This run uses the IHP SG13G2 PDK with a modified .lib file. The gates' delay, capacitance and power values were changed, so the results differ from those of the original IHP SG13G2. The other PDK files (.lef, .gds, wire RC) are unchanged.

[config.mk]
export PLATFORM = ihp-sg13g2
export DESIGN_NAME = layer_argmax
export DESIGN_NICKNAME = d
export VERILOG_FILES = /design/src/rtl/layer_argmax.sv
export SDC_FILE = /design/constraint.sdc
export NUM_CORES = 1
export LEC_CHECK = 0
export ABC_AREA = 1
export ABC_CLOCK_PERIOD_IN_PS = 3000
export BUFFER_PORTS_ARGS = -buffer_cell sg13g2_buf_2
export CORE_MARGIN = 20
export CORE_UTILIZATION = 49
export DETAILED_ROUTE_END_ITERATION = 10
export HOLD_SLACK_MARGIN = 0.05
export LIB_FILES = /design/modified/sg13g2_stdcell_typ_1p20V_25C.lib
export PLACE_DENSITY = 0.72
export SLEW_MARGIN = 5
export SYNTH_ARGS = -nofsm -noshare
export SYNTH_HDL_FRONTEND = slang
export SYNTH_SLANG_ARGS = --single-unit
[constraint.sdc]
create_clock -name clk -period 3 [get_ports clk]
set_clock_uncertainty 0.05 [all_clocks]
set_input_delay 0.15 -clock clk [delete_from_list [all_inputs] [get_ports clk]]
set_output_delay 0.15 -clock clk [all_outputs]
set_load 0.02 [all_outputs]
[src/rtl/layer_argmax.sv]
// layer_argmax: captures one vector of NN signed neuron outputs and scans it
// serially, one compare per cycle. It reports the index and value of the
// largest element. On ties the lowest index wins.
//
// state | meaning
// ------+------------------------------------------------------------
// IDLE  | waiting for a fully valid input vector
// SCAN  | walking the captured vector; commits the result when cnt==NN
// DONE  | result valid pulse cycle; may accept the next vector
module layer_argmax #(
    parameter int NN        = 10,
    parameter int dataWidth = 16,
    parameter int IDX_W     = 4
) (
    input  logic                      clk,
    input  logic                      rst,
    input  logic [NN-1:0]             i_valid,
    input  logic [NN*dataWidth-1:0]   i_data,
    output logic                      o_valid,
    output logic [IDX_W-1:0]          o_idx,
    output logic [dataWidth-1:0]      o_max,
    output logic                      o_busy,
    output logic                      o_drop
);

    typedef enum logic [1:0] {
        ST_IDLE = 2'd0,
        ST_SCAN = 2'd1,
        ST_DONE = 2'd2
    } state_t;

    // The counter is one bit wider than the index so that the value NN itself can be held.
    localparam logic [IDX_W:0] NN_CNT = (IDX_W+1)'(NN);

    state_t                      r_state;
    logic [NN*dataWidth-1:0]     r_buf;
    logic [IDX_W:0]              r_cnt;
    logic [dataWidth-1:0]        r_run_max;
    logic [IDX_W-1:0]            r_run_idx;
    logic                        r_valid;
    logic [IDX_W-1:0]            r_idx;
    logic [dataWidth-1:0]        r_max;
    logic                        r_drop;

    logic                        w_all_valid;
    logic                        w_any_valid;
    logic                        w_accept;
    logic [IDX_W-1:0]            w_cnt_idx;
    logic [dataWidth-1:0]        w_cur;
    logic                        w_greater;

    assign w_all_valid = &i_valid;
    assign w_any_valid = |i_valid;
    assign w_accept    = w_all_valid && ((r_state == ST_IDLE) || (r_state == ST_DONE));
    assign w_cnt_idx   = r_cnt[IDX_W-1:0];
    // The element under the cursor is only consumed while cnt<NN.
    assign w_cur       = r_buf[w_cnt_idx*dataWidth +: dataWidth];
    assign w_greater   = $signed(w_cur) > $signed(r_run_max);

    // Capture, serial scan, commit, and the drop/valid pulses.
    always_ff @(posedge clk) begin
        if (!rst) begin
            r_state   <= ST_IDLE;
            r_buf     <= '0;
            r_cnt     <= '0;
            r_run_max <= '0;
            r_run_idx <= '0;
            r_valid   <= 1'b0;
            r_idx     <= '0;
            r_max     <= '0;
            r_drop    <= 1'b0;
        end else begin
            r_valid <= 1'b0;
            r_drop  <= w_any_valid && !w_accept;

            case (r_state)
                ST_IDLE: begin
                    r_state <= ST_IDLE;
                end
                ST_SCAN: begin
                    if (r_cnt == NN_CNT) begin
                        r_idx   <= r_run_idx;
                        r_max   <= r_run_max;
                        r_valid <= 1'b1;
                        r_state <= ST_DONE;
                    end else begin
                        if (w_greater) begin
                            r_run_max <= w_cur;
                            r_run_idx <= w_cnt_idx;
                        end
                        r_cnt <= r_cnt + 1'b1;
                    end
                end
                ST_DONE: begin
                    r_state <= ST_IDLE;
                end
                default: begin
                    r_state <= ST_IDLE;
                end
            endcase

            // An accepted vector overrides the IDLE/DONE next-state choice above.
            if (w_accept) begin
                r_buf     <= i_data;
                r_run_max <= i_data[dataWidth-1:0];
                r_run_idx <= '0;
                r_cnt     <= (IDX_W+1)'(1);
                r_state   <= ST_SCAN;
            end
        end
    end

    assign o_valid = r_valid;
    assign o_idx   = r_idx;
    assign o_max   = r_max;
    assign o_drop  = r_drop;
    assign o_busy  = (r_state != ST_IDLE);

endmodule

[ihp-sg13g2_excerpts/config.mk]
# Some lines of ihp-sg13g2/config.mk
# The design's config.mk overrides what is set with ?=.
export DONT_USE_CELLS += \
sg13g2_lgcp_1 \
sg13g2_sighold \
sg13g2_slgcp_1 \
sg13g2_dfrbp_2
export MIN_ROUTING_LAYER    ?= Metal2
export MAX_ROUTING_LAYER    ?= Metal5
[ihp-sg13g2_excerpts/tech.lef]
# Some lines of ihp-sg13g2/lef/sg13g2_tech.lef
LAYER Metal2
  TYPE ROUTING ;
  DIRECTION VERTICAL ;
  PITCH 0.48 ;
  WIDTH 0.20 ;
END Metal2
LAYER Metal3
  TYPE ROUTING ;
  DIRECTION HORIZONTAL ;
  PITCH 0.42 ;
  WIDTH 0.20 ;
END Metal3
LAYER Metal4
  TYPE ROUTING ;
  DIRECTION VERTICAL ;
  PITCH 0.48 ;
  WIDTH 0.20 ;
END Metal4
LAYER Metal5
  TYPE ROUTING ;
  DIRECTION HORIZONTAL ;
  PITCH 0.42 ;
  WIDTH 0.20 ;
END Metal5
# Some lines of ihp-sg13g2/lef/sg13g2_stdcell.lef
SITE CoreSite
  CLASS CORE ;
  SIZE 0.48 BY 3.78 ;
END CoreSite
[ihp-sg13g2_excerpts/setRC.tcl]
# Some lines of ihp-sg13g2/setRC.tcl
# kohm/um and pF/um, for estimates until the routed wires are extracted.
set_layer_rc -layer Metal2 -resistance 2.53519E-03 -capacitance 1.69121E-04
set_layer_rc -layer Metal3 -resistance 1.54329E-03 -capacitance 1.82832E-04
set_layer_rc -layer Metal4 -resistance 6.31424E-04 -capacitance 1.66454E-04
set_layer_rc -layer Metal5 -resistance 6.84051E-04 -capacitance 8.57431E-05
set_wire_rc -signal -resistance 2.07259E-03 -capacitance 1.73072E-04
set_wire_rc -clock -resistance 2.48603E-03 -capacitance 1.44812E-04
[ihp-sg13g2_excerpts/modified/cells.lib]
/* modified .lib (not the original values) */
/* Excerpt of the modified library that the flow read. It holds, for a selection of cell families,
   the type with the most instances after synthesis of run 1. It also covers part of the worst setup
   path after synthesis of run 1. Some of that path's arcs have their delay table, with only the
   index points near the path's slews and loads. Where several tables fit an arc's edges, the
   slowest sets its delay; tables that set no delay on this path are left out. Further tables are
   examples, with their first few index points only. Other cells, attributes and tables are omitted.
   */
/* /design/modified/sg13g2_stdcell_typ_1p20V_25C.lib (modified) */
library (sg13g2_stdcell_typ_1p20V_25C) {
  delay_model : table_lookup;
  capacitive_load_unit (1,pf);
  leakage_power_unit : "1pW";
  time_unit : "1ns";
  voltage_unit : "1V";
  nom_voltage : 1.2;
  power_lut_template (POWER_7x7ds1) {
    variable_1 : input_transition_time;
    variable_2 : total_output_net_capacitance;
  }
  lu_table_template (TIMING_DELAY_7x7ds1) {
    variable_1 : input_net_transition;
    variable_2 : total_output_net_capacitance;
  }
  power_lut_template (passive_POWER_7x1ds1) {
    variable_1 : input_transition_time;
  }
  cell (sg13g2_a21oi_1) {
    area : 9.072;
    cell_leakage_power : 122.49;
    pin (Y) {
      direction : "output";
      function : "!((A1*A2)+B1)";
      max_capacitance : 0.3;
      timing () {
        related_pin : "A1";
        timing_sense : negative_unate;
        timing_type : combinational;
        cell_fall (TIMING_DELAY_7x7ds1) {
          index_1 ("0.0186, 0.0966");
          index_2 ("0.001, 0.0234");
          values ( \
            "0.0414616, 0.140991", \
            "0.0720642, 0.185101" \
          );
        }
      }
      internal_power () {
        related_pin : "B1";
        rise_power (POWER_7x7ds1) {
          index_1 ("0.0186, 0.0966, 0.174");
          index_2 ("0.001, 0.0234");
          values ( \
            "0.00114649, 0.00137523", \
            "0.0011161, 0.00124801", \
            "0.00119482, 0.00120887" \
          );
        }
      }
    }
    pin (A1) {
      direction : "input";
      capacitance : 0.00244128;
    }
    pin (A2) {
      direction : "input";
      capacitance : 0.00247009;
    }
    pin (B1) {
      direction : "input";
      capacitance : 0.00233141;
    }
  }
  cell (sg13g2_and2_1) {
    area : 9.072;
    cell_leakage_power : 162.38;
    pin (X) {
      direction : "output";
      function : "(A*B)";
      max_capacitance : 0.3;
      timing () {
        related_pin : "A";
        timing_sense : positive_unate;
        timing_type : combinational;
        cell_rise (TIMING_DELAY_7x7ds1) {
          index_1 ("0.0186, 0.0966, 0.174");
          index_2 ("0.001, 0.0234");
          values ( \
            "0.0656345, 0.133731", \
            "0.0975023, 0.166563", \
            "0.118415, 0.188293" \
          );
        }
      }
    }
    pin (A) {
      direction : "input";
      capacitance : 0.00236458;
    }
    pin (B) {
      direction : "input";
      capacitance : 0.00235859;
    }
  }
  cell (sg13g2_buf_1) {
    area : 7.2576;
    cell_leakage_power : 72.8092;
    pin (X) {
      direction : "output";
      function : "A";
      max_capacitance : 0.3;
    }
    pin (A) {
      direction : "input";
      capacitance : 0.00228602;
    }
  }
  cell (sg13g2_buf_8) {
    area : 23.5872;
    pin (X) {
      direction : "output";
      function : "A";
      max_capacitance : 2.4;
      timing () {
        related_pin : "A";
        timing_sense : positive_unate;
        timing_type : combinational;
        cell_rise (TIMING_DELAY_7x7ds1) {
          index_1 ("0.0186, 0.0966, 0.174");
          index_2 ("0.001, 0.1872, 0.312");
          values ( \
            "0.0888339, 0.20465, 0.274399", \
            "0.148949, 0.266635, 0.336147", \
            "0.188059, 0.308867, 0.378229" \
          );
        }
      }
    }
    pin (A) {
      direction : "input";
      capacitance : 0.00865144;
    }
  }
  cell (sg13g2_dfrbpq_1) {
    area : 48.9888;
    cell_leakage_power : 352.256;
    pin (Q) {
      direction : "output";
      function : "IQ";
      max_capacitance : 0.3;
      timing () {
        related_pin : "CLK";
        timing_sense : non_unate;
        timing_type : rising_edge;
        cell_rise (TIMING_DELAY_7x7ds1) {
          index_1 ("0.0186, 0.0966");
          index_2 ("0.001, 0.0234, 0.039");
          values ( \
            "0.211021, 0.299101, 0.357577", \
            "0.261742, 0.350598, 0.409231" \
          );
        }
      }
    }
    pin (CLK) {
      direction : "input";
      capacitance : 0.00268659;
      internal_power () {
        rise_power (passive_POWER_7x1ds1) {
          index_1 ("0.0186, 0.0966");
          values ( \
            "0.00740136, 0.00714254" \
          );
        }
      }
    }
    pin (D) {
      direction : "input";
      capacitance : 0.00137703;
    }
    pin (RESET_B) {
      direction : "input";
      capacitance : 0.00493406;
    }
    ff (IQ,IQN) {
      clear : "RESET_B'";
      clocked_on : "CLK";
      next_state : "D";
    }
  }
  cell (sg13g2_inv_1) {
    area : 5.4432;
    cell_leakage_power : 44.7323;
    pin (Y) {
      direction : "output";
      function : "!(A)";
      max_capacitance : 0.3;
    }
    pin (A) {
      direction : "input";
      capacitance : 0.00335492;
    }
  }
  cell (sg13g2_inv_4) {
    area : 10.8864;
    pin (Y) {
      direction : "output";
      function : "!(A)";
      max_capacitance : 1.2;
      timing () {
        related_pin : "A";
        timing_sense : negative_unate;
        timing_type : combinational;
        cell_fall (TIMING_DELAY_7x7ds1) {
          index_1 ("0.0966, 0.174");
          index_2 ("0.001, 0.0936");
          values ( \
            "0.039016, 0.143566", \
            "0.0487194, 0.184985" \
          );
        }
      }
    }
    pin (A) {
      direction : "input";
      capacitance : 0.0131287;
    }
  }
  cell (sg13g2_mux2_1) {
    area : 18.144;
    cell_leakage_power : 155.194;
    pin (X) {
      direction : "output";
      function : "(!S*A0)+(S*A1)";
      max_capacitance : 0.3;
      timing () {
        related_pin : "A0";
        timing_sense : positive_unate;
        timing_type : combinational;
        cell_rise (TIMING_DELAY_7x7ds1) {
          index_1 ("0.0186, 0.0966, 0.174");
          index_2 ("0.001, 0.0234");
          values ( \
            "0.10809, 0.204709", \
            "0.156678, 0.253753", \
            "0.189742, 0.288039" \
          );
        }
      }
    }
    pin (A0) {
      direction : "input";
      capacitance : 0.00280836;
    }
    pin (A1) {
      direction : "input";
      capacitance : 0.00291346;
    }
    pin (S) {
      direction : "input";
      capacitance : 0.00510081;
    }
  }
  cell (sg13g2_nand2_1) {
    area : 7.2576;
    cell_leakage_power : 60.1217;
    pin (Y) {
      direction : "output";
      function : "!(A*B)";
      max_capacitance : 0.3;
    }
    pin (A) {
      direction : "input";
      capacitance : 0.00349198;
    }
    pin (B) {
      direction : "input";
      capacitance : 0.00360353;
    }
  }
  cell (sg13g2_nand3b_1) {
    area : 12.7008;
    pin (Y) {
      direction : "output";
      function : "!(!A_N*B*C)";
      max_capacitance : 0.3;
      timing () {
        related_pin : "A_N";
        timing_sense : positive_unate;
        timing_type : combinational;
        cell_fall (TIMING_DELAY_7x7ds1) {
          index_1 ("0.0186, 0.0966, 0.174");
          index_2 ("0.001, 0.0234, 0.039");
          values ( \
            "0.0700563, 0.196932, 0.282788", \
            "0.0990923, 0.225986, 0.312087", \
            "0.116961, 0.243923, 0.330197" \
          );
        }
      }
    }
    pin (A_N) {
      direction : "input";
      capacitance : 0.0026893;
    }
    pin (B) {
      direction : "input";
      capacitance : 0.00359744;
    }
    pin (C) {
      direction : "input";
      capacitance : 0.00361771;
    }
  }
  cell (sg13g2_nor2_2) {
    area : 10.8864;
    pin (Y) {
      direction : "output";
      function : "!(A+B)";
      max_capacitance : 0.3;
      timing () {
        related_pin : "B";
        timing_sense : negative_unate;
        timing_type : combinational;
        cell_rise (TIMING_DELAY_7x7ds1) {
          index_1 ("0.0186, 0.0966");
          index_2 ("0.001, 0.0234, 0.039");
          values ( \
            "0.0388261, 0.124146, 0.181219", \
            "0.0644811, 0.166552, 0.224906" \
          );
        }
      }
    }
    pin (A) {
      direction : "input";
      capacitance : 0.00620955;
    }
    pin (B) {
      direction : "input";
      capacitance : 0.00599662;
    }
  }
  cell (sg13g2_nor3_1) {
    area : 9.072;
    cell_leakage_power : 58.9521;
    pin (Y) {
      direction : "output";
      function : "!(A+B+C)";
      max_capacitance : 0.3;
    }
    pin (A) {
      direction : "input";
      capacitance : 0.00322175;
    }
    pin (B) {
      direction : "input";
      capacitance : 0.00323382;
    }
    pin (C) {
      direction : "input";
      capacitance : 0.00310167;
    }
  }
  cell (sg13g2_o21ai_1) {
    area : 9.072;
    cell_leakage_power : 92.4472;
    pin (Y) {
      direction : "output";
      function : "!((A1+A2)*B1)";
      max_capacitance : 0.3;
      timing () {
        related_pin : "B1";
        timing_sense : negative_unate;
        timing_type : combinational;
        when : "(!A1 * A2)";
        cell_rise (TIMING_DELAY_7x7ds1) {
          index_1 ("0.0186, 0.0966");
          index_2 ("0.001, 0.0234");
          values ( \
            "0.0262113, 0.103863", \
            "0.049992, 0.147256" \
          );
        }
      }
      internal_power () {
        related_pin : "B1";
        rise_power (POWER_7x7ds1) {
          index_1 ("0.0186, 0.0966, 0.174");
          index_2 ("0.001, 0.0234");
          values ( \
            "0.00113925, 0.00148473", \
            "0.00103608, 0.00132595", \
            "0.00113583, 0.00122864" \
          );
        }
      }
    }
    pin (A1) {
      direction : "input";
      capacitance : 0.00337155;
    }
    pin (A2) {
      direction : "input";
      capacitance : 0.0033406;
    }
    pin (B1) {
      direction : "input";
      capacitance : 0.00320963;
    }
  }
  cell (sg13g2_tiehi) {
    area : 7.2576;
    cell_leakage_power : 36.001;
    pin (L_HI) {
      direction : "output";
      function : "1";
    }
  }
  cell (sg13g2_xnor2_1) {
    area : 14.5152;
    cell_leakage_power : 169.447;
    pin (Y) {
      direction : "output";
      function : "!(A^B)";
      max_capacitance : 0.3;
      timing () {
        related_pin : "A";
        timing_sense : non_unate;
        timing_type : combinational;
        cell_rise (TIMING_DELAY_7x7ds1) {
          index_1 ("0.0186, 0.0966, 0.174");
          index_2 ("0.001, 0.0234, 0.039");
          values ( \
            "0.0527642, 0.180823, 0.268057", \
            "0.0794797, 0.212026, 0.299613", \
            "0.0960758, 0.238976, 0.32732" \
          );
        }
      }
    }
    pin (A) {
      direction : "input";
      capacitance : 0.00618397;
    }
    pin (B) {
      direction : "input";
      capacitance : 0.00559714;
    }
  }
}
# results with the modified .lib
[Yosys cells after proc, flatten, opt, wreduce, memory -nomap -nowiden]
Cells that the tools add are included.
Cells by class
  reduce and logical (&&, ||, !) cells: 18
  magnitude comparators: 1
  equal/unequal tests: 5
  add/subtract/negate cells: 1
  div/mod/pow operators: 0
  shift operators: 1
  bitwise gates (word level): 3
  mux-type cells: 11
  multipliers: 0
Operators by type and width (number)
  $shiftx 160x9->16: 1
  $mux 16: 4
  $gt 16x16->1: 1
  $reduce_and 10->1: 1
  $reduce_or 10->1: 1
  $reduce_and 2->1: 4
  $mux 1: 7
  $reduce_and 3->1: 2
  $reduce_bool 2->1: 3
  $add 5x1->5 const B: 1
  $eq 5x4->1 const B: 1
  $ne 3x3->1 const B: 1
  $not 1->1: 3
  $reduce_or 3->1: 1
  $eq 2x1->1 const B: 1
  $eq 2x2->1 const B: 1
  $logic_and 1x1->1: 2
  $logic_not 2->1: 1
  $ne 2x2->1 const B: 1
  $reduce_or 2->1: 1
  $logic_not 1->1: 1
  $logic_or 1x1->1: 1
Word-level totals
  input port bits: 172
  word-level logic and storage cells: 51
  memory bits (read-only): 0
  bits in latches: 0
  memory bits (writable): 0
  output and inout port bits: 23
  flip-flop bits (word level): 209
  memories: 0

[Logic depth before layout (Yosys ltp)]
Gate-level depths: netlist of run 1.
  depth after elaboration: 6
  mapped depth: 26
  gate-level depth less buffers: 24

[Least setup slack after synthesis of run 1]
OpenSTA, ideal clock, no wires.
  path type: register to register
  start: register r_cnt[1]
  end: register r_run_max[13]
  clock period less this slack: 2.328 ns
  cell stages (with the launch flop): 20
  path buffers: 3
  data arrival time: 2.102 ns
  library setup time: 0.175 ns
  slack: 0.672 ns
  required time: 2.775 ns
  path through: dfrbpq_1 > inv_4 > nor2_2 > buf_8 > buf_8 > nand2_1 > nand3b_1 > nand3_1 > o21ai_1 > nand2b_1 > o21ai_1 > nand3b_1 > nor2_2 > nor2b_2 > a21oi_2 > nand2_2 > nand2_2 > buf_8 > nand2_1 > a21oi_1
Between the ends
  cells in the longest elaborated chain, start to end: 5
  elaborated cells on any way between the ends: 10
  classes of those cells: order compare: 1; eq/ne: 2; shift: 1; mux: 4; reduce/logical: 2
Ends and longest elaborated chain
  start: declaration: line 37  | logic [IDX_W:0] r_cnt;
  start signal: assignment: line 91  | r_cnt <= r_cnt + 1'b1;
  start signal: assignment: line 107  | r_cnt <= (IDX_W+1)'(1);
  parallel branches: the longest is 5 deep, another holds $gt 16x16->1
  end signal: assignment: line 88  | r_run_max <= w_cur;
  end signal: assignment: line 105  | r_run_max <= i_data[dataWidth-1:0];
  end: declaration: line 38  | logic [dataWidth-1:0] r_run_max;
Several ways; the timed one is not identified. The select of a mux whose other input is x is not followed.
A chain may end at the register's enable or synchronous reset.

[Worst setup path in the final report of run 1]
  start: register r_cnt[0]
  end: register r_run_max[4]
Same word-level chain as after synthesis.

[Cells and area after synthesis of run 1, for the excerpt's cell types]
Cells by type
  o21ai_1: number 242, area 2195.4 um^2
  a21oi_1: number 217, area 1968.6 um^2
  inv_1: number 213, area 1159.4 um^2
  dfrbpq_1: number 209, area 10238.7 um^2
  nand2_1: number 155, area 1124.9 um^2
  buf_1: number 67, area 486.3 um^2
  mux2_1: number 15, area 272.2 um^2
  buf_8: number 14, area 330.2 um^2
  nand3b_1: number 10, area 127.0 um^2
  nor3_1: number 8, area 72.6 um^2
  and2_1: number 5, area 45.4 um^2
  inv_4: number 3, area 32.7 um^2
  nor2_2: number 2, area 21.8 um^2
  xnor2_1: number 1, area 14.5 um^2
  tiehi: number 1, area 7.3 um^2
  types not in the excerpt (16): number 151, area 1504.1 um^2
  all cells: number 1313, area 19601.0 um^2

[Cell delays on the worst setup path before layout of run 1]
OpenSTA, ideal clock, no wires.
Start of the path
  path type: register to register
  clock arrival at the launching flip-flop: 0.0000 ns
Arc by arc
  dfrbpq_1: pins CLK->Q, edges rise->rise, input slew 0.0000 ns, fanout 3, load capacitance 0.0294 pF, cell delay 0.3092 ns
  inv_4: pins A->Y, edges rise->fall, input slew 0.1714 ns, fanout 7, load capacitance 0.0255 pF, cell delay 0.0842 ns
  nor2_2: pins B->Y, edges fall->rise, input slew 0.0612 ns, fanout 4, load capacitance 0.0184 pF, cell delay 0.1262 ns
  buf_8: pins A->X, edges rise->rise, input slew 0.1233 ns, fanout 10, load capacitance 0.0459 pF, cell delay 0.1911 ns
  buf_8: pins A->X, edges rise->rise, input slew 0.0642 ns, fanout 10, load capacitance 0.0354 pF, cell delay 0.1456 ns
  nand2_1: pins A->Y, edges rise->fall, input slew 0.0524 ns, fanout 1, load capacitance 0.0035 pF, cell delay 0.0472 ns
  nand3b_1: pins C->Y, edges fall->rise, input slew 0.0355 ns, fanout 1, load capacitance 0.0038 pF, cell delay 0.0427 ns
  nand3_1: pins C->Y, edges rise->fall, input slew 0.0362 ns, fanout 1, load capacitance 0.0031 pF, cell delay 0.0698 ns
  o21ai_1: pins B1->Y, edges fall->rise, input slew 0.0560 ns, fanout 3, load capacitance 0.0092 pF, cell delay 0.0697 ns
  nand2b_1: pins A_N->Y, edges rise->rise, input slew 0.1303 ns, fanout 1, load capacitance 0.0033 pF, cell delay 0.0933 ns
  o21ai_1: pins B1->Y, edges rise->fall, input slew 0.0326 ns, fanout 2, load capacitance 0.0061 pF, cell delay 0.0566 ns
  nand3b_1: pins A_N->Y, edges fall->fall, input slew 0.0598 ns, fanout 1, load capacitance 0.0058 pF, cell delay 0.1128 ns
  nor2_2: pins B->Y, edges fall->rise, input slew 0.0714 ns, fanout 2, load capacitance 0.0067 pF, cell delay 0.0806 ns
  nor2b_2: pins B_N->Y, edges rise->rise, input slew 0.0683 ns, fanout 1, load capacitance 0.0047 pF, cell delay 0.1420 ns
  a21oi_2: pins A1->Y, edges rise->fall, input slew 0.0596 ns, fanout 5, load capacitance 0.0205 pF, cell delay 0.1000 ns
  nand2_2: pins B->Y, edges fall->rise, input slew 0.0997 ns, fanout 3, load capacitance 0.0147 pF, cell delay 0.0688 ns
  nand2_2: pins A->Y, edges rise->fall, input slew 0.0533 ns, fanout 7, load capacitance 0.0292 pF, cell delay 0.0962 ns
  buf_8: pins A->X, edges fall->fall, input slew 0.1117 ns, fanout 10, load capacitance 0.0344 pF, cell delay 0.1862 ns
  nand2_1: pins A->Y, edges fall->rise, input slew 0.0501 ns, fanout 1, load capacitance 0.0024 pF, cell delay 0.0330 ns
  a21oi_1: pins A1->Y, edges rise->fall, input slew 0.0286 ns, fanout 1, load capacitance 0.0014 pF, cell delay 0.0471 ns
End of the path
  data arrival time: 2.1023 ns
  required time: 2.7747 ns
  slack: 0.6724 ns

# results with the modified .lib
==> results of run 1 <==
synthesized netlist by cell type (all sizes together):
cell    count  area, µm²
o21ai     242       2200
a21oi     218       1980
inv       218       1210
dfrbpq    209      10200
nand2     158       1160
buf        94        989
nand3      76        689
nand4      26        283
mux2       15        272
nand2b     12        109
nand3b     10        127
nor2        9       72.6
nor3        9       88.9
and2        5       45.4
nor4        3       32.7
a221oi      2       29.0
and3        2       25.4
nor2b       2       21.8
a21o        1       12.7
tiehi       1       7.26
xnor2       1       14.5
worst reg2reg max path: stages, from the launching register on:
cell,delay [ns]
dfrbpq_2,0.33
buf_2,0.22
buf_2,0.22
buf_1,0.20
o21ai_1,0.10
nand4_1,0.08
nand3_1,0.17
o21ai_1,0.19
buf_1,0.21
o21ai_1,0.12
nor3_1,0.14
nand2_1,0.08
nand2_1,0.06
nand2_2,0.14
nand2_2,0.08
buf_8,0.18
nand2_1,0.05
a21oi_1,0.07
registers in the layout (all words and copies together) (netlist names):
signal / cells
o_drop: 1
o_idx: 4
o_max: 16
o_valid: 1
r_buf: 160
r_cnt: 5
r_run_idx: 4
r_run_max: 16
r_state: 2
final timing paths:
kind,end,startpoint,cells past startpoint
setup / recovery,r_run_max[4],r_cnt[0],17
hold / removal,r_cnt[0],i_valid[3],5
setup reg to reg,r_run_max[4],r_cnt[0],17
hold reg to reg,r_buf[80],r_buf[80],2
cells by family after synthesis:
kind of cell,Yosys count,share of synthesized area
AO/OA/AOI/OAI,463,0.215
multiplexers,15,0.0139
AND/OR/NAND/NOR,312,0.135
buffers and inverters,312,0.112
flip-flops,209,0.522
other,1,0.000370
XOR/XNOR,1,0.000741
metal layers:
layer	share of wire	vias to the layer above	routed length, µm	GRT usage
Metal5	0.00060	-	31	0
Metal4	0.047	8	2410	0.00317
Metal3	0.45	386	22900	0.182
Metal2	0.51	5083	26100	0.285
Metal1	-	5662	-	-
layout make-up:
class | instances | area [µm²] | area share
multi-input combinational | 791 | 7170 | 0.262
timing repair buffer | 528 | 5830 | 0.213
inverter | 218 | 1210 | 0.0440
tie | 209 | 1520 | 0.0553
sequential | 209 | 10200 | 0.374
clock buffer | 35 | 1440 | 0.0526
power groups by stage:
| stage | Sequential, W | Clock (W) | Combinational, W |
|---|---|---|---|
| 2_1_floorplan | 0.00255 | 0 | 0.0000718 |
| 3_3_place_gp | 0.00255 | 0 | 0.000170 |
| 3_5_place_dp | 0.00255 | 0 | 0.000171 |
| 4_1_cts | 0.00252 | 0.00194 | 0.000272 |
| 5_1_grt | 0.00251 | 0.00204 | 0.000314 |
| 6_report | 0.00252 | 0.00193 | 0.000289 |
placed cells by master, fill, tap and decap left out, drive strengths merged, types with 26 or more instances in the layout:
cell	synthesis	layout
buf	94	400
o21ai	242	242
a21oi	218	218
inv	218	218
tiehi	1	209
dfrbpq	209	209
dlygate4sd3	0	163
nand2	158	158
nand3	76	76
nand4	26	26
through the flow:
stage,utilization,TNS (ns),cells,power [W],hold slack (ns)
after floorplan,-,0,1521,0.00263,0.214
after detailed placement,0.590,0,1779,0.00272,0.320
after CTS,0.695,0,1977,0.00472,0.105
final,0.698,0,1990,0.00473,0.155
after global placement,0.590,0,1779,0.00272,0.315
after global routing,0.698,-0.0115,1990,0.00487,0.140
repair_timing:
item	in CTS	in global routing
gates resized for setup	0	13
setup buffers	0	13
endpoints found under the hold margin	177	0
hold buffers	163	0
setup endpoints to repair	0	20
==> impl_metrics.csv, run 1 <==
group,metric,value,unit
clocking,clkLatencyLatePin,0.53,ns
grt,grt_pass1_vias,11000,
detailed_routing,drc,0,
power_and_ir_drop,p_switching,0.000946,W
critical_path,critPathTopFamily,"buffers and inverters",
clocking,cts-buffers-inserted,32,
synthesis,ys_seq_area_frac,0.522,
critical_path,path_buf_inv,5,
power_and_ir_drop,swShare,0.200,
grt,grt_use_total,0.115,
floorplanning,rows,52,
detailed_routing,vias,11100,
cells_and_area,stdcell_area,27400,µm²
timing,drv_fanout,0,
critical_path,r2r_slack,0.11,ns
clocking,clk_pin_slew,0.05,ns
critical_path,cp_slowest_stage_delay,0.33,ns
floorplanning,start_util,0.499,
critical_path,crit_type,"flip-flop to flip-flop",
cells_and_area,area_growth,39.9,%
critical_path,crit_chain,"buf_2 > buf_2 > buf_1 > o21ai_1 > nand4_1 > nand3_1 > o21ai_1 > buf_1 > o21ai_1 > nor3_1 > nand2_1 > nand2_1 > nand2_2 > nand2_2 > buf_8 > nand2_1 > a21oi_1",
critical_path,cp-start-kind,"flip-flop",
timing,min_period,2.89,ns
floorplanning,tap_cells,0,
synthesis,synthesis.area,19600,µm²
timing,drv_slew,0,
worst_hold_path,hold_class,"input port to flip-flop",
clocking,numClockSinks,209,
clocking,cts_tree,"done",
timing,setup_viol,0,
cells_and_area,drive_gt1_frac,0.134,
floorplanning,die_h,240,µm
placed_design,dpl_worst_slack,0.0679,ns
floorplanning,core,39200,µm²
timing,slew_headroom,0.822,
detailed_routing,wl_per_cell,25.8,µm
placed_design,placed_area,23200,µm²
synthesis,ys_types,31,
synthesis,syn_inst,1313,
clocking,cts-root-buf,"buf_8",
power_and_ir_drop,p_comb_frac,0.061,
detailed_routing,dr.first_iter.drc_count,764,
synthesis,yosys_register_bits,209,
grt,grt_antenna_before_repair,0,
power_and_ir_drop,powerDensity,173,nW/µm²
floorplanning,die_area,57600,µm²
synthesis,yosysWarnings,1,
timing,timing.fmax,0.346,GHz
detailed_routing,drt-pass1-iter-count,5,
cells_and_area,nNetsFinal,2161,
outcome,outcome,"finished, final reports clean",
timing,setup_ws,0.112,ns
timing,worst_slew_pin_slew,0.445,ns
timing,report.final.hold_viol_count,0,
grt,grt_pass1_wl,77100,µm
cells_and_area,n_antenna_cell,0,
placed_design,dp_hpwl,38400,µm
placed_design,port_buffers,194,
clocking,clockBufferDepth,3,
critical_path,cp_max_fo,8,
critical_path,arrival,3.18,ns
critical_path,critPathCaptureType,"flip-flop",
grt,overflow,0,
power_and_ir_drop,internal-power,0.00379,W
floorplanning,io_pins,195,
power_and_ir_drop,pwr-share-clk,0.407,
detailed_routing,ant_nets,0,
power_and_ir_drop,max-vdd-ir-drop,4.65,mV
power_and_ir_drop,seq_power_share,0.532,
flow_run,maxCapViolations,0,
timing,fin_crit_sh,0.963,
grt,grt_max_degree,9,
synthesis,avgSynthCellArea,14.9,µm²
detailed_routing,viasPerCell,5.60,
critical_path,required,3.29,ns
power_and_ir_drop,p_leak,623,nW
placed_design,place_congestion,0.575,
critical_path,crit_slowest_cell,"dfrbpq_2",
floorplanning,die_w,240,µm
detailed_routing,routed_wirelength,51400,µm
cells_and_area,n_fill_cell,1790,
clocking,htreeDepth,2,
(Power assumes the default switching activity.)
==> run 2, diff against run 1 <==
--- a/config.mk
+++ b/config.mk
@@ -8,8 +8,10 @@
 export ABC_AREA = 1
 export ABC_CLOCK_PERIOD_IN_PS = 3000
 export BUFFER_PORTS_ARGS = -buffer_cell sg13g2_buf_2
+export CAP_MARGIN = 0
 export CORE_MARGIN = 20
 export CORE_UTILIZATION = 49
+export CTS_CLUSTER_SIZE = 4
 export DETAILED_ROUTE_END_ITERATION = 10
 export HOLD_SLACK_MARGIN = 0.05
 export LIB_FILES = /design/modified/sg13g2_stdcell_typ_1p20V_25C.lib
==> constraint.sdc (replaced) <==
create_clock -name clk -period 3 [get_ports clk]
set_clock_uncertainty 0.05 [all_clocks]
set_input_delay 0.6 -clock clk [delete_from_list [all_inputs] [get_ports clk]]
set_output_delay 0.6 -clock clk [all_outputs]
set_load 0.02 [all_outputs]
# results with the modified .lib
==> impl_metrics.csv, run 2 (same netlist as run 1, synthesis figures left out) <==
group,metric,value,unit
timing,report.final.hold_viol_count,0,
grt,grt_pass1_wl,73300,µm
cells_and_area,nNetsFinal,2056,
detailed_routing,drt-pass1-iter-count,5,
timing,timing.fmax,0.349,GHz
critical_path,cp_max_fo,8,
floorplanning,die_area,57600,µm²
power_and_ir_drop,powerDensity,225,nW/µm²
detailed_routing,routed_wirelength,48400,µm
clocking,clockBufferDepth,3,
cells_and_area,regMostFlops,"r_buf",
cells_and_area,layout_common_cells,"242 x o21ai_1, 222 x buf_2, 217 x a21oi_1",
detailed_routing,drc,0,
critical_path,critPathCaptureType,"flip-flop",
timing,fin_crit_sh,0.955,
cells_and_area,final_common_cell,"o21ai_1",
placed_design,placed_area,23500,µm²
critical_path,required,3.35,ns
clocking,numClockSinks,209,
flow_run,maxCapViolations,0,
timing,min_period,2.86,ns
timing,drv_fanout,0,
detailed_routing,viasPerCell,5.57,
critical_path,arrival,3.21,ns
cells_and_area,drive_gt1_frac,0.173,
placed_design,port_buffers,194,
power_and_ir_drop,max-vdd-ir-drop,3.21,mV
detailed_routing,dr.first_iter.drc_count,684,
grt,grt_max_degree,9,
detailed_routing,vias,10500,
cells_and_area,fin_cells,1887,
floorplanning,start_util,0.499,
cells_and_area,stdcell_area,26400,µm²
critical_path,cp-start-kind,"flip-flop",
timing,setup_viol,0,
detailed_routing,wl_per_cell,25.6,µm
clocking,clkLatencyLatePin,0.57,ns
power_and_ir_drop,p_leak,640,nW
floorplanning,tap_cells,0,
placed_design,dp_hpwl,39700,µm
clocking,cts_tree,"done",
placed_design,dpl_worst_slack,0.0961,ns
clocking,cts-root-buf,"buf_8",
critical_path,crit_type,"flip-flop to flip-flop",
floorplanning,die_h,240,µm
floorplanning,core,39200,µm²
clocking,cts-buffers-inserted,62,
cells_and_area,largest_reg_flops,160,
placed_design,dp.cells,1813,
floorplanning,io_pins,195,
grt,grt_antenna_before_repair,0,
timing,worst_slew_pin_slew,0.583,ns
placed_design,place_congestion,0.561,
clocking,htreeDepth,3,
cells_and_area,area_growth,34.7,%
timing,slew_headroom,0.767,
timing,setup_ws,0.136,ns
grt,grt_use_total,0.109,
floorplanning,rows,52,
cells_and_area,n_antenna_cell,0,
timing,drv_slew,0,
floorplanning,die_w,240,µm
cells_and_area,n_fill_cell,1948,
outcome,outcome,"finished, final reports clean",
detailed_routing,ant_nets,0,
clocking,clk_pin_slew,0.04,ns
grt,grt_pass1_vias,10600,
worst_hold_path,hold_class,"input port to flip-flop",
grt,overflow,0,
-- run 2: cell types whose count changed in the layout (fill, tap and decap cells not counted), sizes merged --
cell / before / now
dlygate4sd3: 163 / 0
buf: 400 / 459
inv: 218 / 219
-- run 2: final cells by class --
class / instances / area, µm² / share of cell area
clock inverter: 1 / 7.26 / 0.000275
timing repair buffer: 393 / 3500 / 0.133
tie: 209 / 1520 / 0.0574
clock buffer: 66 / 2760 / 0.105
inverter: 218 / 1210 / 0.0458
multi-input combinational: 791 / 7170 / 0.272
sequential: 209 / 10200 / 0.388
-- run 2: metrics by stage --
stage          total power [W]  setup TNS [ns]  hold WS (ns)   util
2_1_floorplan          0.00263               0         0.297      -
3_3_place_gp           0.00272               0         0.316  0.598
3_5_place_dp           0.00272               0         0.323  0.598
4_1_cts                0.00595               0         0.195  0.669
5_1_grt                0.00610        -0.00900         0.180  0.673
6_report               0.00595               0         0.205  0.673
-- run 2: what timing repair did --
item                                    4_1_cts  5_1_grt
setup buffers                                 0        7
hold buffers                                  0        0
endpoints found under the setup margin        0       20
hold endpoints to repair                      0        0
resized for setup                             0       22
-- run 2: final timing paths --
| kind | startpoint | endpoint | slack, ns | cells after the start |
|---|---|---|---|---|
| worst max register to register | r_cnt[0] | r_run_max[1] | 0.14 | 18 |
| worst min register to register | r_buf[55] | r_buf[55] | 0.34 | 2 |
| worst max-delay path | r_cnt[0] | r_run_max[1] | 0.14 | 18 |
| worst min-delay path | i_data[1] | r_buf[1] | 0.20 | 3 |
-- run 2: worst max-delay path, cell delays in order (launching register included) --
cell and delay [ns]:
dfrbpq_2 0.32, nor2_2 0.29, buf_8 0.26, buf_1 0.15, nand2_1 0.06, nand4_1 0.06
nand3_1 0.14, o21ai_1 0.12, nand2b_1 0.11, o21ai_1 0.07, nand3b_1 0.13, nor2_2 0.09
nor2b_2 0.15, a21oi_2 0.08, nand2_2 0.09, buf_4 0.18, buf_8 0.14, nand3_1 0.08
a21oi_1 0.10
-- run 2: metal layers --
layer,routed length (µm),vias to the layer above,part of all wire,global-route usage
Metal3,22000,345,0.45,0.178
Metal2,24300,4696,0.50,0.267
Metal1,-,5474,-,-
Metal4,2060,2,0.042,0.00181
Metal5,27,-,0.00056,0
-- run 2: power by group --
part	switching, W	internal [W]	total (W)
registers	0.000000988	0.00252	0.00252
logic	0.000121	0.0000587	0.000180
clock network	0.00109	0.00216	0.00324
total	0.00121	0.00474	0.00595
==> run 3, diff against run 2 <==
--- a/config.mk
+++ b/config.mk
@@ -7,15 +7,15 @@
 export LEC_CHECK = 0
 export ABC_AREA = 1
 export ABC_CLOCK_PERIOD_IN_PS = 3000
-export BUFFER_PORTS_ARGS = -buffer_cell sg13g2_buf_2
 export CAP_MARGIN = 0
 export CORE_MARGIN = 20
 export CORE_UTILIZATION = 49
 export CTS_CLUSTER_SIZE = 4
 export DETAILED_ROUTE_END_ITERATION = 10
+export DONT_BUFFER_PORTS = 1
 export HOLD_SLACK_MARGIN = 0.05
 export LIB_FILES = /design/modified/sg13g2_stdcell_typ_1p20V_25C.lib
-export PLACE_DENSITY = 0.72
+export PLACE_DENSITY = 0.67
 export SLEW_MARGIN = 5
 export SYNTH_ARGS = -nofsm -noshare
 export SYNTH_HDL_FRONTEND = slang
# results with the modified .lib
==> impl_metrics.csv, run 3 (same netlist as run 1, synthesis figures left out) <==
group,metric,value,unit
timing,slew_headroom,0.842,
cells_and_area,area_growth,23.0,%
power_and_ir_drop,powerDensity,243,nW/µm²
detailed_routing,viasPerCell,5.90,
cells_and_area,fin_cells,1624,
critical_path,critPathCaptureType,"flip-flop",
timing,timing.fmax,0.357,GHz
detailed_routing,drc,0,
grt,grt_pass1_vias,9593,
power_and_ir_drop,p_leak,709,nW
worst_hold_path,hold_class,"input port to flip-flop",
critical_path,required,3.35,ns
floorplanning,start_util,0.499,
grt,grt_antenna_before_repair,0,
critical_path,crit_chain,"buf_8 > buf_1 > a21oi_1 > o21ai_1 > nand4_1 > nand3_1 > o21ai_1 > nand2_1 > nand2_1 > inv_1 > nand2_1 > nand2_1 > nand2_1 > nand2_1 > nand2_1 > nand2_1 > nand2_1 > nand2_1 > nand2_1 > nand2_2 > buf_1 > nand3_1 > a21oi_1",
floorplanning,rows,52,
cells_and_area,n_fill_cell,2043,
timing,min_period,2.80,ns
outcome,outcome,"finished, final reports clean",
grt,grt_max_degree,184,
cells_and_area,seq_area,10200,µm²
clocking,clk_pin_slew,0.04,ns
timing,drv_fanout,0,
placed_design,dp.cells,1553,
floorplanning,die_w,240,µm
cells_and_area,nNetsFinal,1793,
clocking,cts-buffers-inserted,62,
detailed_routing,routed_wirelength,45800,µm
timing,worst_slew_pin_slew,0.397,ns
cells_and_area,final_common_cell,"o21ai_1",
cells_and_area,layout_common_cells,"242 x o21ai_1, 217 x a21oi_1, 212 x inv_1",
detailed_routing,drt-pass1-iter-count,5,
timing,fin_crit_sh,0.934,
floorplanning,tap_cells,0,
detailed_routing,dr_wl_metal3,21300,µm
critical_path,path_buf_inv,4,
cells_and_area,largest_reg_flops,160,
detailed_routing,wl_metal2,22500,µm
detailed_routing,wl_metal4,1990,µm
placed_design,place_congestion,0.559,
detailed_routing,top_layer,"Metal5",
critical_path,critPathTopFamily,"simple AND/OR/NAND/NOR gates",
placed_design,port_buffers,0,
clocking,htreeDepth,3,
timing,setup_viol,0,
flow_run,maxCapViolations,0,
clocking,cts-root-buf,"buf_8",
clocking,clockBufferDepth,3,
cells_and_area,regMostFlops,"r_buf",
critical_path,crit_type,"flip-flop to flip-flop",
critical_path,crit_slowest_cell,"dfrbpq_1",
power_and_ir_drop,max-vdd-ir-drop,4.70,mV
detailed_routing,wl_per_cell,28.2,µm
grt,grt_pass1_wl,68000,µm
cells_and_area,n_antenna_cell,0,
clocking,clkLatencyLatePin,0.58,ns
timing,setup_ws,0.197,ns
critical_path,cp_slowest_stage_delay,0.32,ns
detailed_routing,dr.first_iter.drc_count,661,
critical_path,cp_max_fo,8,
floorplanning,core,39200,µm²
critical_path,cp-start-kind,"flip-flop",
grt,grt_use_total,0.103,
timing,fin_tns_setup,0,ns
cells_and_area,final_util,0.614,
timing,drv_slew,0,
timing,report.final.hold_viol_count,0,
cells_and_area,drive_gt1_frac,0.0696,
clocking,cts_tree,"done",
floorplanning,die_h,240,µm
detailed_routing,ant_nets,0,
placed_design,dp_hpwl,36800,µm
critical_path,crit_top_cell,"nand2_1",
floorplanning,io_pins,195,
placed_design,dpl_worst_slack,0.176,ns
cells_and_area,multi_input_area,7160,µm²
grt,overflow,0,
floorplanning,die_area,57600,µm²
detailed_routing,vias,9575,
clocking,numClockSinks,209,
critical_path,arrival,3.16,ns
-- run 3: layout make-up --
cell class / instances / area share
multi-input cells: 791 / 0.297
clock inverters: 1 / 0.000301
flip-flops and latches: 209 / 0.425
tie cells: 209 / 0.0629
repair buffers: 130 / 0.0502
clock buffers: 66 / 0.115
inverters: 218 / 0.0501
-- run 3: stage by stage --
| step | instance area, µm² | hold WS [ns] | power [W] |
|---|---|---|---|
| after global placement | 21200 | 0.316 | 0.00262 |
| after CTS | 24000 | 0.0667 | 0.00586 |
| after floorplan | 21100 | 0.297 | 0.00263 |
| after detailed placement | 21200 | 0.322 | 0.00262 |
| final | 24100 | 0.0882 | 0.00585 |
| after global routing | 24100 | 0.0543 | 0.00600 |
-- run 3: worst paths after layout --
kind              startpoint           end  slack, ns  depth (start not counted)
setup / recovery    r_cnt[0]  r_run_max[5]       0.20                         23
hold / removal    i_data[10]     r_buf[10]       0.09                          2
setup reg to reg    r_cnt[0]  r_run_max[5]       0.20                         23
hold reg to reg    r_buf[36]     r_buf[36]       0.33                          2
-- run 3: per-layer routing --
layer   up-vias  GRT usage
Metal1     4944          -
Metal2     4340      0.245
Metal5        -          0
Metal3      289      0.173
Metal4        2    0.00234
-- run 3: worst register-to-register path, delay by kind of cell, from the launching register on --
family,cells,stage delay (ns)
simple gates,15,1.02
buf+inv,4,0.77
compound gates,4,0.48
flops,1,0.32
-- run 3: power by group --
group	switching [W]	internal, W	total [W]
Combinational	0.0000660	0.0000130	0.0000791
Sequential	0.00000139	0.00252	0.00252
Clock	0.00109	0.00216	0.00325
-- run 3: repair_timing --
action / in CTS / in global routing
setup buffers: 0 / 1
endpoints found under the setup margin: 0 / 20
hold buffers: 0 / 3
endpoints found under the hold margin: 0 / 3
resized for setup: 0 / 20
